Note: the PDK is modified. The flow below ran on ASAP7 with modified .lib files, in which the cells' delays, pin capacitances and power were randomly rescaled. The results are therefore not those of the original ASAP7. The other PDK files (.lef, .gds, wire RC) are unchanged.

$ cat config.mk
export PLATFORM = asap7
export DESIGN_NAME = shift_arbiter
export DESIGN_NICKNAME = d
export VERILOG_FILES = /design/src/rtl/shift_pkg.sv /design/src/rtl/shift_core.sv /design/src/rtl/shift_arbiter.sv
export SDC_FILE = /design/constraint.sdc
export NUM_CORES = 1
export LEC_CHECK = 0
export BC_NLDM_LIB_FILES = /design/modified/asap7sc7p5t_AO_RVT_FF_nldm_211120.lib /design/modified/asap7sc7p5t_INVBUF_RVT_FF_nldm_220122.lib /design/modified/asap7sc7p5t_OA_RVT_FF_nldm_211120.lib /design/modified/asap7sc7p5t_SIMPLE_RVT_FF_nldm_211120.lib /design/modified/asap7sc7p5t_SEQ_RVT_FF_nldm_220123.lib
export BUFFER_PORTS_ARGS = -buffer_cell BUFx4_ASAP7_75t_R
export CORE_ASPECT_RATIO = 0.5
export CORE_MARGIN = 2
export CORE_UTILIZATION = 55
export CORNER = BC
export CTS_BUF_LIST = BUFx2_ASAP7_75t_R BUFx4_ASAP7_75t_R BUFx8_ASAP7_75t_R
export DETAILED_ROUTE_END_ITERATION = 8
export GPL_TIMING_DRIVEN = 0
export MAX_ROUTING_LAYER = M5
export PLACE_DENSITY_LB_ADDON = 0.1
export SLEW_MARGIN = 40
export SYNTH_ARGS = -nofsm -noshare
export SYNTH_HDL_FRONTEND = slang
export SYNTH_SLANG_ARGS = --single-unit
$ cat constraint.sdc
# times in ps, capacitances in fF
create_clock -name clk -period 959 [get_ports clk]
set_input_delay 191.8 -clock clk [delete_from_list [all_inputs] [get_ports clk]]
set_output_delay 191.8 -clock clk [all_outputs]
set_load 2 [all_outputs]
$ cat src/rtl/shift_pkg.sv
// Shared types for the shift arbiter slice: shift operation encoding and the
// response-register state.
package shift_pkg;

   typedef enum logic [1:0] {
      SHIFT_SLL  = 2'd0,
      SHIFT_SRL  = 2'd1,
      SHIFT_SRA  = 2'd2,
      SHIFT_PASS = 2'd3
   } shift_op_t;

   typedef enum logic {
      ARB_IDLE = 1'b0,
      ARB_FULL = 1'b1
   } arb_state_t;

endpackage

$ cat src/rtl/shift_core.sv
// Combinational shifter: sll, srl and sra results muxed by op.
// A zero shift amount returns the operand unchanged for every op.
module shift_core
   import shift_pkg::*;
#(
   parameter int unsigned N = 32
) (
   input  shift_op_t              op,
   input  logic [N-1:0]           in_data,
   input  logic [$clog2(N)-1:0]   shamt,
   output logic [N-1:0]           out_data
);

   logic [N-1:0] sll_res;
   logic [N-1:0] srl_res;
   logic [N-1:0] sra_res;

   always_comb begin
      sll_res = in_data << shamt;
      srl_res = in_data >> shamt;
      sra_res = $unsigned($signed(in_data) >>> shamt);
   end

   always_comb begin
      out_data = in_data;
      case (op)
         SHIFT_SLL:  out_data = sll_res;
         SHIFT_SRL:  out_data = srl_res;
         SHIFT_SRA:  out_data = sra_res;
         SHIFT_PASS: out_data = in_data;
         default:    out_data = in_data;
      endcase
   end

endmodule

$ cat src/rtl/shift_arbiter.sv
// Round-robin arbiter sharing one shift_core between two valid/ready requesters.
// Define SHIFT_ARB_STATS_EN to add per-requester accepted-request counters.
module shift_arbiter
   import shift_pkg::*;
#(
   parameter int unsigned N = 32
) (
   input  logic                   clk,
   input  logic                   rst,
   input  logic                   req0_valid,
   output logic                   req0_ready,
   input  logic [1:0]             req0_op,
   input  logic [N-1:0]           req0_in,
   input  logic [$clog2(N)-1:0]   req0_shamt,
   input  logic                   req1_valid,
   output logic                   req1_ready,
   input  logic [1:0]             req1_op,
   input  logic [N-1:0]           req1_in,
   input  logic [$clog2(N)-1:0]   req1_shamt,
   output logic                   resp_valid,
   input  logic                   resp_ready,
   output logic                   resp_id,
`ifdef SHIFT_ARB_STATS_EN
   output logic [31:0]            grant_count0,
   output logic [31:0]            grant_count1,
`endif
   output logic [N-1:0]           resp_out
);

   arb_state_t             state_q, state_d;
   logic                   rr_ptr_q, rr_ptr_d;
   logic                   resp_id_q, resp_id_d;
   logic [N-1:0]           resp_out_q, resp_out_d;

   logic                   can_accept;
   logic                   gnt0, gnt1;
   logic                   accept;
   shift_op_t              sel_op;
   logic [N-1:0]           sel_in;
   logic [$clog2(N)-1:0]   sel_shamt;
   logic [N-1:0]           core_out;

   // Grant depends only on the valids and rr_ptr; the payload mux follows gnt1.
   always_comb begin
      can_accept = !rst && ((state_q == ARB_IDLE) || resp_ready);
      gnt0       = req0_valid && (!req1_valid || !rr_ptr_q);
      gnt1       = req1_valid && (!req0_valid ||  rr_ptr_q);
      req0_ready = can_accept && gnt0;
      req1_ready = can_accept && gnt1;
      accept     = req0_ready || req1_ready;
      sel_op     = gnt1 ? shift_op_t'(req1_op) : shift_op_t'(req0_op);
      sel_in     = gnt1 ? req1_in    : req0_in;
      sel_shamt  = gnt1 ? req1_shamt : req0_shamt;
   end

   shift_core #(.N(N)) u_core (
      .op       (sel_op),
      .in_data  (sel_in),
      .shamt    (sel_shamt),
      .out_data (core_out)
   );

   always_comb begin
      state_d    = state_q;
      rr_ptr_d   = rr_ptr_q;
      resp_id_d  = resp_id_q;
      resp_out_d = resp_out_q;
      if (accept) begin
         state_d    = ARB_FULL;
         resp_out_d = core_out;
         resp_id_d  = req1_ready;
         rr_ptr_d   = !req1_ready;
      end else if ((state_q == ARB_FULL) && resp_ready) begin
         state_d = ARB_IDLE;
      end
   end

   always_ff @(posedge clk) begin
      if (rst) begin
         state_q    <= ARB_IDLE;
         rr_ptr_q   <= 1'b0;
         resp_id_q  <= 1'b0;
         resp_out_q <= '0;
      end else begin
         state_q    <= state_d;
         rr_ptr_q   <= rr_ptr_d;
         resp_id_q  <= resp_id_d;
         resp_out_q <= resp_out_d;
      end
   end

   assign resp_valid = (state_q == ARB_FULL);
   assign resp_id    = resp_id_q;
   assign resp_out   = resp_out_q;

`ifdef SHIFT_ARB_STATS_EN
   logic [31:0] cnt0_q, cnt0_d;
   logic [31:0] cnt1_q, cnt1_d;

   always_comb begin
      cnt0_d = cnt0_q + {31'b0, req0_ready};
      cnt1_d = cnt1_q + {31'b0, req1_ready};
   end

   always_ff @(posedge clk) begin
      if (rst) begin
         cnt0_q <= '0;
         cnt1_q <= '0;
      end else begin
         cnt0_q <= cnt0_d;
         cnt1_q <= cnt1_d;
      end
   end

   assign grant_count0 = cnt0_q;
   assign grant_count1 = cnt1_q;
`endif

endmodule

$ cat asap7_excerpts/config.mk
# Some lines of asap7/config.mk
# The design's config.mk overrides what is set with ?=.
export DONT_USE_CELLS          = *x1p*_ASAP7* *xp*_ASAP7*
export DONT_USE_CELLS          += SDF* ICG*
export MIN_ROUTING_LAYER       ?= M2
export MIN_CLK_ROUTING_LAYER   ?= M4
export MAX_ROUTING_LAYER       ?= M7
$ cat asap7_excerpts/tech.lef
# Some lines of asap7/lef/asap7_tech_1x_201209.lef
LAYER M2
  TYPE ROUTING ;
  DIRECTION HORIZONTAL ;
  WIDTH 0.018 ;
  PITCH 0.045 0.036 ;
END M2
LAYER M3
  TYPE ROUTING ;
  DIRECTION VERTICAL ;
  PITCH 0.036 ;
  WIDTH 0.018 ;
END M3
LAYER M4
  TYPE ROUTING ;
  DIRECTION HORIZONTAL ;
  PITCH 0.048 ;
  WIDTH 0.024 ;
END M4
LAYER M5
  TYPE ROUTING ;
  DIRECTION VERTICAL ;
  PITCH 0.048 ;
  WIDTH 0.024 ;
END M5
LAYER M6
  TYPE ROUTING ;
  DIRECTION HORIZONTAL ;
  PITCH 0.064 ;
  WIDTH 0.032 ;
END M6
LAYER M7
  TYPE ROUTING ;
  DIRECTION VERTICAL ;
  PITCH 0.064 ;
  WIDTH 0.032 ;
  TYPE ROUTING ;
  DIRECTION VERTICAL ;
END M7
# Some lines of asap7/lef/asap7sc7p5t_28_R_1x_220121a.lef
SITE asap7sc7p5t
  CLASS CORE ;
  SIZE 0.054 BY 0.270 ;
END asap7sc7p5t
$ cat asap7_excerpts/setRC.tcl
# Some lines of asap7/setRC.tcl
# kohm/um and fF/um, for estimates until the routed wires are extracted.
set_layer_rc -layer M2 -resistance 4.62311E-02 -capacitance 1.84542E-01
set_layer_rc -layer M3 -resistance 3.63251E-02 -capacitance 1.53955E-01
set_layer_rc -layer M4 -resistance 2.03083E-02 -capacitance 1.89434E-01
set_layer_rc -layer M5 -resistance 1.93005E-02 -capacitance 1.71593E-01
set_layer_rc -layer M6 -resistance 1.18619E-02 -capacitance 1.76146E-01
set_layer_rc -layer M7 -resistance 1.25311E-02 -capacitance 1.47030E-01
set_wire_rc -signal -resistance 3.23151E-02 -capacitance 1.73323E-01
set_wire_rc -clock -resistance 5.13971E-02 -capacitance 1.44549E-01
$ cat asap7_excerpts/modified/cells.lib
/* modified .lib (not the original values) */
/* An excerpt, not the whole library; the values are the modified ones that the flow read. Cells:
   for some kinds of gate, the type with the most total area after synthesis. It also covers part of
   the worst setup path after synthesis. Delay tables are given for some arcs of that path, cut to
   the rows and columns near its slews and loads. The other tables are samples, cut to their first
   index points. All files have the units and conditions of the first. Other cells, attributes and
   tables are omitted. */
/* /design/modified/asap7sc7p5t_AO_RVT_FF_nldm_211120.lib (modified) */
library (asap7sc7p5t_AO_RVT_FF_nldm_211120) {
  delay_model : table_lookup;
  capacitive_load_unit (1,ff);
  leakage_power_unit : "1pW";
  time_unit : "1ps";
  voltage_unit : "1V";
  input_threshold_pct_fall : 50;
  input_threshold_pct_rise : 50;
  nom_voltage : 0.77;
  output_threshold_pct_fall : 50;
  output_threshold_pct_rise : 50;
  slew_lower_threshold_pct_fall : 10;
  slew_lower_threshold_pct_rise : 10;
  slew_upper_threshold_pct_fall : 90;
  slew_upper_threshold_pct_rise : 90;
  lu_table_template (delay_template_7x7_x1) {
    variable_1 : input_net_transition;
    variable_2 : total_output_net_capacitance;
  }
  power_lut_template (power_template_7x7_x1) {
    variable_1 : input_transition_time;
    variable_2 : total_output_net_capacitance;
  }
  cell (AO221x1_ASAP7_75t_R) {
    area : 0.1458;
    leakage_power () {
      value : 41.1461;
    }
    pin (Y) {
      direction : output;
      function : "(A1 * A2) + (B1 * B2) + (C)";
      max_capacitance : 46.08;
      timing () {
        related_pin : "A1";
        timing_sense : positive_unate;
        timing_type : combinational;
        cell_rise (delay_template_7x7_x1) {
          index_1 ("5, 10");
          index_2 ("0.72, 1.44, 2.88");
          values ( \
            "29.4452, 33.2239, 39.7176", \
            "31.425, 35.2088, 41.7216" \
          );
        }
      }
      internal_power () {
        related_pin : "C";
        when : "(!A1 * !A2 * !B1 * !B2)";
        rise_power (power_template_7x7_x1) {
          index_1 ("5, 10");
          index_2 ("0.72, 1.44, 2.88");
          values ( \
            "0.189526, 0.197118, 0.205552", \
            "0.183966, 0.191203, 0.19784" \
          );
        }
      }
    }
    pin (A1) {
      direction : input;
      capacitance : 0.492934;
      rise_capacitance : 0.485867;
      fall_capacitance : 0.492934;
    }
    pin (A2) {
      direction : input;
      capacitance : 0.460799;
      rise_capacitance : 0.458126;
      fall_capacitance : 0.460799;
    }
    pin (B1) {
      direction : input;
      capacitance : 0.536209;
      rise_capacitance : 0.536196;
      fall_capacitance : 0.536209;
    }
    pin (B2) {
      direction : input;
      capacitance : 0.505331;
      rise_capacitance : 0.505331;
      fall_capacitance : 0.50056;
    }
    pin (C) {
      direction : input;
      capacitance : 0.502347;
      rise_capacitance : 0.495087;
      fall_capacitance : 0.502347;
    }
  }
}
/* /design/modified/asap7sc7p5t_INVBUF_RVT_FF_nldm_220122.lib (modified) */
library (asap7sc7p5t_INVBUF_RVT_FF_nldm_211120) {
  lu_table_template (delay_template_7x7_x1) {
    variable_1 : input_net_transition;
    variable_2 : total_output_net_capacitance;
  }
  cell (BUFx2_ASAP7_75t_R) {
    area : 0.0729;
    leakage_power () {
      value : 73.062;
    }
    pin (Y) {
      direction : output;
      function : "A";
      max_capacitance : 92.16;
      timing () {
        related_pin : "A";
        timing_sense : positive_unate;
        timing_type : combinational;
        cell_fall (delay_template_7x7_x1) {
          index_1 ("5, 10, 20, 40");
          index_2 ("2.88, 5.76, 11.52");
          values ( \
            "18.8827, 23.4994, 31.8992", \
            "20.8666, 25.4479, 33.8452", \
            "24.6591, 29.2436, 37.5899", \
            "30.5686, 35.3095, 43.7653" \
          );
        }
      }
    }
    pin (A) {
      direction : input;
      capacitance : 0.582812;
      rise_capacitance : 0.582812;
      fall_capacitance : 0.582473;
    }
  }
  cell (INVx1_ASAP7_75t_R) {
    area : 0.04374;
    leakage_power () {
      value : 26.4191;
    }
    pin (Y) {
      direction : output;
      function : "!A";
      max_capacitance : 46.08;
      timing () {
        related_pin : "A";
        timing_sense : negative_unate;
        timing_type : combinational;
        cell_fall (delay_template_7x7_x1) {
          index_1 ("10, 20, 40, 80");
          index_2 ("1.44, 2.88, 5.76");
          values ( \
            "13.0956, 18.76, 29.6581", \
            "16.7643, 23.6922, 35.0612", \
            "21.4776, 30.8456, 44.9623", \
            "27.2662, 39.6347, 58.7844" \
          );
        }
      }
    }
    pin (A) {
      direction : input;
      capacitance : 0.581159;
      rise_capacitance : 0.581126;
      fall_capacitance : 0.581159;
    }
  }
}
/* /design/modified/asap7sc7p5t_OA_RVT_FF_nldm_211120.lib (modified) */
library (asap7sc7p5t_OA_RVT_FF_nldm_211120) {
  lu_table_template (delay_template_7x7_x1) {
    variable_1 : input_net_transition;
    variable_2 : total_output_net_capacitance;
  }
  cell (OA211x2_ASAP7_75t_R) {
    area : 0.11664;
    leakage_power () {
      value : 115.364;
    }
    pin (Y) {
      direction : output;
      function : "(A1 * B * C) + (A2 * B * C)";
      max_capacitance : 92.16;
      timing () {
        related_pin : "A1";
        timing_sense : positive_unate;
        timing_type : combinational;
        cell_rise (delay_template_7x7_x1) {
          index_1 ("5, 10, 20");
          index_2 ("1.44, 2.88, 5.76");
          values ( \
            "24.3923, 28.0268, 34.0296", \
            "26.1812, 29.695, 35.7267", \
            "29.6252, 33.2244, 39.2334" \
          );
        }
      }
    }
    pin (A1) {
      direction : input;
      capacitance : 0.438344;
      rise_capacitance : 0.434678;
      fall_capacitance : 0.438344;
    }
    pin (A2) {
      direction : input;
      capacitance : 0.462039;
      rise_capacitance : 0.461754;
      fall_capacitance : 0.462039;
    }
    pin (B) {
      direction : input;
      capacitance : 0.353984;
      rise_capacitance : 0.353984;
      fall_capacitance : 0.348536;
    }
    pin (C) {
      direction : input;
      capacitance : 0.362281;
      rise_capacitance : 0.362281;
      fall_capacitance : 0.355705;
    }
  }
}
/* /design/modified/asap7sc7p5t_SIMPLE_RVT_FF_nldm_211120.lib (modified) */
library (asap7sc7p5t_SIMPLE_RVT_FF_nldm_250407) {
  lu_table_template (delay_template_7x7) {
    variable_1 : input_net_transition;
    variable_2 : total_output_net_capacitance;
  }
  power_lut_template (power_template_7x7) {
    variable_1 : input_transition_time;
    variable_2 : total_output_net_capacitance;
  }
  cell (AND2x2_ASAP7_75t_R) {
    area : 0.08748;
    cell_leakage_power : 71.2838;
    leakage_power () {
      value : 71.2838;
    }
    pin (Y) {
      direction : output;
      function : "(A * B)";
      max_capacitance : 92.16;
      timing () {
        related_pin : "A";
        timing_sense : positive_unate;
        timing_type : combinational;
        cell_fall (delay_template_7x7) {
          index_1 ("20, 40, 80");
          index_2 ("1.44, 2.88, 5.76");
          values ( \
            "31.3088, 34.8755, 40.9489", \
            "39.6289, 43.353, 49.5586", \
            "51.4132, 55.448, 61.8959" \
          );
        }
      }
      internal_power () {
        related_pin : "B";
        rise_power (power_template_7x7) {
          index_1 ("5, 10, 20");
          index_2 ("1.44, 2.88, 5.76");
          values ( \
            "1.08565, 1.12191, 1.1568", \
            "1.06923, 1.10092, 1.13935", \
            "1.04858, 1.06818, 1.10934" \
          );
        }
      }
    }
    pin (A) {
      direction : input;
      capacitance : 0.469387;
      rise_capacitance : 0.469387;
      fall_capacitance : 0.460016;
    }
    pin (B) {
      direction : input;
      capacitance : 0.478919;
      rise_capacitance : 0.478195;
      fall_capacitance : 0.478919;
    }
  }
  cell (NAND2x1_ASAP7_75t_R) {
    area : 0.08748;
    cell_leakage_power : 78.1344;
    leakage_power () {
      value : 78.1344;
    }
    pin (Y) {
      direction : output;
      function : "(!A) + (!B)";
      max_capacitance : 46.08;
      timing () {
        related_pin : "A";
        timing_sense : negative_unate;
        timing_type : combinational;
        cell_rise (delay_template_7x7) {
          index_1 ("10, 20, 40, 80");
          index_2 ("1.44, 2.88");
          values ( \
            "20.7629, 27.8948", \
            "26.7374, 34.1505", \
            "35.6221, 45.2811", \
            "48.5343, 61.2559" \
          );
        }
      }
    }
    pin (A) {
      direction : input;
      capacitance : 0.873974;
      rise_capacitance : 0.873974;
      fall_capacitance : 0.846701;
    }
    pin (B) {
      direction : input;
      capacitance : 0.875246;
      rise_capacitance : 0.873941;
      fall_capacitance : 0.875246;
    }
  }
  cell (NOR2x1_ASAP7_75t_R) {
    area : 0.08748;
    cell_leakage_power : 40.8269;
    leakage_power () {
      value : 40.8269;
    }
    pin (Y) {
      direction : output;
      function : "(!A * !B)";
      max_capacitance : 46.08;
      timing () {
        related_pin : "A";
        timing_sense : negative_unate;
        timing_type : combinational;
        cell_rise (delay_template_7x7) {
          index_1 ("5, 10, 20");
          index_2 ("0.72, 1.44, 2.88");
          values ( \
            "8.71783, 11.145, 15.8923", \
            "10.2837, 12.7884, 17.5594", \
            "12.3011, 15.2874, 20.5887" \
          );
        }
      }
    }
    pin (A) {
      direction : input;
      capacitance : 1.10033;
      rise_capacitance : 1.06328;
      fall_capacitance : 1.10033;
    }
    pin (B) {
      direction : input;
      capacitance : 1.11523;
      rise_capacitance : 1.11523;
      fall_capacitance : 1.11325;
    }
  }
  cell (OR2x2_ASAP7_75t_R) {
    area : 0.08748;
    cell_leakage_power : 63.0114;
    leakage_power () {
      value : 63.0114;
    }
    pin (Y) {
      direction : output;
      function : "(A) + (B)";
      max_capacitance : 92.16;
      timing () {
        related_pin : "A";
        timing_sense : positive_unate;
        timing_type : combinational;
        cell_rise (delay_template_7x7) {
          index_1 ("5, 10");
          index_2 ("1.44, 2.88, 5.76");
          values ( \
            "28.2817, 32.9452, 41.1664", \
            "31.3719, 36.0233, 44.2597" \
          );
        }
      }
    }
    pin (A) {
      direction : input;
      capacitance : 0.591343;
      rise_capacitance : 0.578356;
      fall_capacitance : 0.591343;
    }
    pin (B) {
      direction : input;
      capacitance : 0.589203;
      rise_capacitance : 0.589203;
      fall_capacitance : 0.588615;
    }
  }
}
/* /design/modified/asap7sc7p5t_SEQ_RVT_FF_nldm_220123.lib (modified) */
library (asap7sc7p5t_SEQ_RVT_FF_nldm_220123) {
  lu_table_template (delay_template_7x7) {
    variable_1 : input_net_transition;
    variable_2 : total_output_net_capacitance;
  }
  power_lut_template (passive_power_template_7x1) {
    variable_1 : input_transition_time;
  }
  cell (DFFHQNx1_ASAP7_75t_R) {
    area : 0.2916;
    leakage_power () {
      value : 99.4607;
    }
    pin (QN) {
      direction : output;
      function : "IQN";
      max_capacitance : 46.08;
      timing () {
        related_pin : "CLK";
        timing_sense : non_unate;
        timing_type : rising_edge;
        cell_rise (delay_template_7x7) {
          index_1 ("5, 10, 20");
          index_2 ("0.72, 1.44, 2.88");
          values ( \
            "47.5944, 52.2915, 59.9714", \
            "49.8122, 54.4532, 62.1418", \
            "53.4273, 58.1272, 65.8057" \
          );
        }
      }
    }
    pin (CLK) {
      direction : input;
      capacitance : 0.428048;
      rise_capacitance : 0.424308;
      fall_capacitance : 0.428048;
      internal_power () {
        when : "(!D * !QN)";
        fall_power (passive_power_template_7x1) {
          index_1 ("5, 10");
          values ( \
            "1.27739, 1.26708" \
          );
        }
      }
    }
    pin (D) {
      direction : input;
      capacitance : 0.509507;
      rise_capacitance : 0.509507;
      fall_capacitance : 0.50779;
    }
    ff (IQN,IQNN) {
      clocked_on : "CLK";
      next_state : "!D";
    }
  }
}
(results with the modified .lib)
The excerpt's cells in the synthesized netlist
- instances and area (library cell ; count ; area of all instances (sq um)):
    AO221x1 ; 100 ; 14.580
    DFFHQNx1 ; 35 ; 10.206
    AND2x2 ; 114 ; 9.973
    BUFx2 ; 127 ; 9.258
    OA211x2 ; 63 ; 7.348
    NAND2x1 ; 60 ; 5.249
    INVx1 ; 66 ; 2.887
    OR2x2 ; 33 ; 2.887
    NOR2x1 ; 18 ; 1.575
    types not in the excerpt (28) ; 514 ; 58.568
    total ; 1130 ; 122.530

Worst setup path after synthesis, arc by arc
OpenSTA, ideal clock, no wires.
- kind: input to output
- input arrival: 191.8 ps
- arc by arc (library cell ; timing arc ; transitions ; input slew (ps) ; fanout ; load capacitance (fF) ; arc delay (ps)):
    BUFx2 ; A->Y ; fall->fall ; 0.0 ; 10 ; 5.52 ; 21.2
    AND2x2 ; A->Y ; fall->fall ; 20.2 ; 3 ; 1.46 ; 31.4
    BUFx2 ; A->Y ; fall->fall ; 13.0 ; 10 ; 7.16 ; 28.6
    BUFx2 ; A->Y ; fall->fall ; 25.0 ; 10 ; 6.70 ; 32.1
    NAND2x1 ; A->Y ; fall->rise ; 24.0 ; 3 ; 2.04 ; 31.8
    INVx1 ; A->Y ; rise->fall ; 37.5 ; 1 ; 2.00 ; 24.4
- data arrival time: 361.4 ps
- required time: 767.2 ps
- slack: 405.8 ps

(results with the modified .lib)
==> metrics.log <==
[metrics] status: complete, no violations
[metrics] number of hold buffers added after cts: 0
[metrics] number of buffers inserted by post-CTS setup repair: 0
[metrics] average wire per cell in the routed design: 3.93 um
[metrics] cell area reported after detailed placement: 137 um^2
[metrics] maximum VDD drop: 0.00180 V
[metrics] final cycle utilization of the critical path: 67.9%
[metrics] final cell area excluding filler cells: 138 um^2
[metrics] die area: 365 um^2
[metrics] deepest clock path buffer count: 2
[metrics] number of remaining DRC errors: 0
[metrics] total negative setup slack: 0 ps
[metrics] post-synthesis cell count: 1130
[metrics] synthesized cell area: 123 um^2
[metrics] Critical Path AT: 459 ps
[metrics] number of different library cells in the post-synthesis netlist: 37
[metrics] number of nets in the final layout: 1338
[metrics] antenna viol nets, final: 0
[metrics] Critical Path Max Stage Delay: 46 ps
[metrics] kind of capture point of the worst setup path: output pin
[metrics] clock latency reported for the late side of the worst-skew pair: 50 ps
[metrics] Top FF cell, synth: DFFHQNx1_ASAP7_75t_R
[metrics] layout cell share with drive strength beyond 1: 45.7%
[metrics] number of gates resized after CTS: 0
[metrics] Die Height: 14.6 um
[metrics] area share of the largest cell type after synthesis: 11.9%
[metrics] x dimension of the die: 25.1 um
[metrics] number of H-tree levels: 2
[metrics] mean cell area of the mapped netlist: 0.108 um^2
[metrics] Crit path required time: 767 ps
[metrics] number of global-route vias before repair: 11449
[metrics] most frequent standard cell in the layout excluding fill and tap cells: AO21x1_ASAP7_75t_R
[metrics] Row Count: 38
[metrics] GRT overflow: 0
[metrics] TritonCTS Sinks: 35
[metrics] Clock Root Buffer: BUFx4_ASAP7_75t_R
[metrics] critical-path cell with the highest stage delay: AND2x2_ASAP7_75t_R
[metrics] library cell with the largest summed area after synthesis: AO221x1_ASAP7_75t_R
[metrics] growth of design area from synthesis to finish: 12.3%
[metrics] top post-synthesis cells by area: AO221x1_ASAP7_75t_R, AO21x1_ASAP7_75t_R, DFFHQNx1_ASAP7_75t_R
[metrics] port bufs: 118
[metrics] part of the Yosys area used for sequential elements: 8.33%
[metrics] standby leakage power: 62.8 nW
[metrics] Period minus WS final: 651 ps
[metrics] Avg Vias per Cell: 10.5
[metrics] commonest non-fill, non-tap cells in the layout: AO21x1_ASAP7_75t_R, BUFx2_ASAP7_75t_R, BUFx4_ASAP7_75t_R, AND2x2_ASAP7_75t_R, AO221x1_ASAP7_75t_R
[metrics] RSZ-0062 raised after global routing: no
[metrics] Post-Synthesis Net Count: 1213
[metrics] final hold violation count: 0
[metrics] number of synthesis warnings: 1
[metrics] DR vias: 13998
[metrics] DP Wirelength: 4220 um
[metrics] Starting DRT DRC Count: 756
[metrics] number of synthesized register bits: 35
[metrics] Slew Limit Fails: 0
[metrics] class of the worst hold path: reg2reg
[metrics] clock skew: 2.64 ps
[metrics] pin count of the biggest net entering global routing: 12
[metrics] power density over cell area: 3540 mW/mm^2
[metrics] placeable core region: 216 um^2
[metrics] number of top-level pins: 119
[metrics] Crit Path Category: in2out
[metrics] global routing usage summed across all routing layers: 20.8%
[metrics] first-pass iteration count of the detailed router: 5
[metrics] Post-synth ARST share: 0%
[metrics] TritonCTS clock tree: done
[metrics] highest attainable clock frequency: 1540 MHz
[metrics] measured slew at the worst slew-check pin: 90.5 ps
[metrics] worst rel slew slack: 71.7%
[metrics] Inserted Clock Buffers: 5
[metrics] largest fanout on the critical path: 10
[metrics] Final GP Congestion: 0.882
[metrics] worst-path cell chain: BUFx4, NAND2x2, AND2x2, BUFx2, BUFx2, NAND2x1, INVx1, BUFx4
[metrics] first-pass GRT wire length: 7290 um
[metrics] Max Cap Viol: 0
[metrics] Initial Util: 56.9%
[metrics] clk slew on worst S/H paths: 18 ps
[metrics] Setup crit start kind: input port
[metrics] final WL: 5230 um
[metrics] number of failing setup endpoints in the final timing report: 0
[metrics] Inserted Diodes: 0
## path summary, 6_finish.rpt
check	start	end	slack, ps	cells after the start
worst max-delay path	req0_valid	req1_ready	308	8
worst min register to register	resp_out[30]	resp_out[30]	64	1
worst max register to register	rr_ptr_q	resp_out[26]	441	12
worst min-delay path	resp_out[30]	resp_out[30]	64	1
## cell usage after synthesis, types with 28 or more instances
cell                  instances
INVx1_ASAP7_75t_R            66
AOI21x1_ASAP7_75t_R          28
NAND2x1_ASAP7_75t_R          60
AO221x1_ASAP7_75t_R         100
AND3x1_ASAP7_75t_R           61
AO21x1_ASAP7_75t_R          133
DFFHQNx1_ASAP7_75t_R         35
OA21x2_ASAP7_75t_R           71
AO22x1_ASAP7_75t_R           34
OR2x2_ASAP7_75t_R            33
OAI21x1_ASAP7_75t_R          39
BUFx2_ASAP7_75t_R           127
OA211x2_ASAP7_75t_R          63
AND2x2_ASAP7_75t_R          114
## power by group
part / leakage, nW / switching (mW) / internal (mW)
sequential: 3.73 / 0.00391 / 0.110
combinational: 58.5 / 0.158 / 0.180
clock: 0.514 / 0.0165 / 0.0186
total: 62.8 / 0.178 / 0.309
## cell families after synthesis
family,count (synthesis),share of synthesized area (%)
buffers and inverters,202,10.6
AOI/OAI and AO/OA,565,57.2
DFF,35,8.33
and+or+nand+nor,328,23.8
## sequential cells by signal (all words and copies together), names as in the netlist
register / cells
resp_id: 1
resp_out: 32
resp_valid: 1
rr_ptr_q: 1
## metrics by stage
stage	std cells	hold WS [ps]	util [%]	setup slack, ps	power [mW]
after floorplan	1130	59.9	-	406	0.371
after global placement	1324	62.7	63.5	316	0.442
after detailed placement	1324	62.8	63.5	314	0.444
after CTS	1332	63.5	63.8	314	0.476
after global routing	1332	66.4	63.8	304	0.492
final	1332	63.6	63.8	308	0.488
## worst max-delay path: cells and delay by family
kind,cells,cell delay (ps)
buf+inv,5,147
simple gates,3,115
## layout make-up
| cell class | count | area, um^2 |
|---|---|---|
| Tap cell | 76 | 2.22 |
| Timing Repair Buffer | 118 | 12.0 |
| Inverter | 66 | 2.89 |
| Multi-Input combinational cell | 893 | 99.3 |
| Clock buffer | 6 | 0.685 |
| Sequential cell | 35 | 10.2 |
| Buffer | 136 | 10.1 |
| Fill cell | 1255 | 77.9 |
| Clock inverter | 2 | 0.131 |
## layer usage
layer	track usage (%)	vias up	routed length (um)	part of all wire, %
M1	-	4588	-	-
M2	35.4	6964	1550	30
M3	28.0	2088	2080	40
M4	10.9	358	1310	25
M5	4.38	0	289	5.5
M6	-	0	0	0
M7	-	-	0	0
Note: power is estimated with default switching activity, not from simulation.
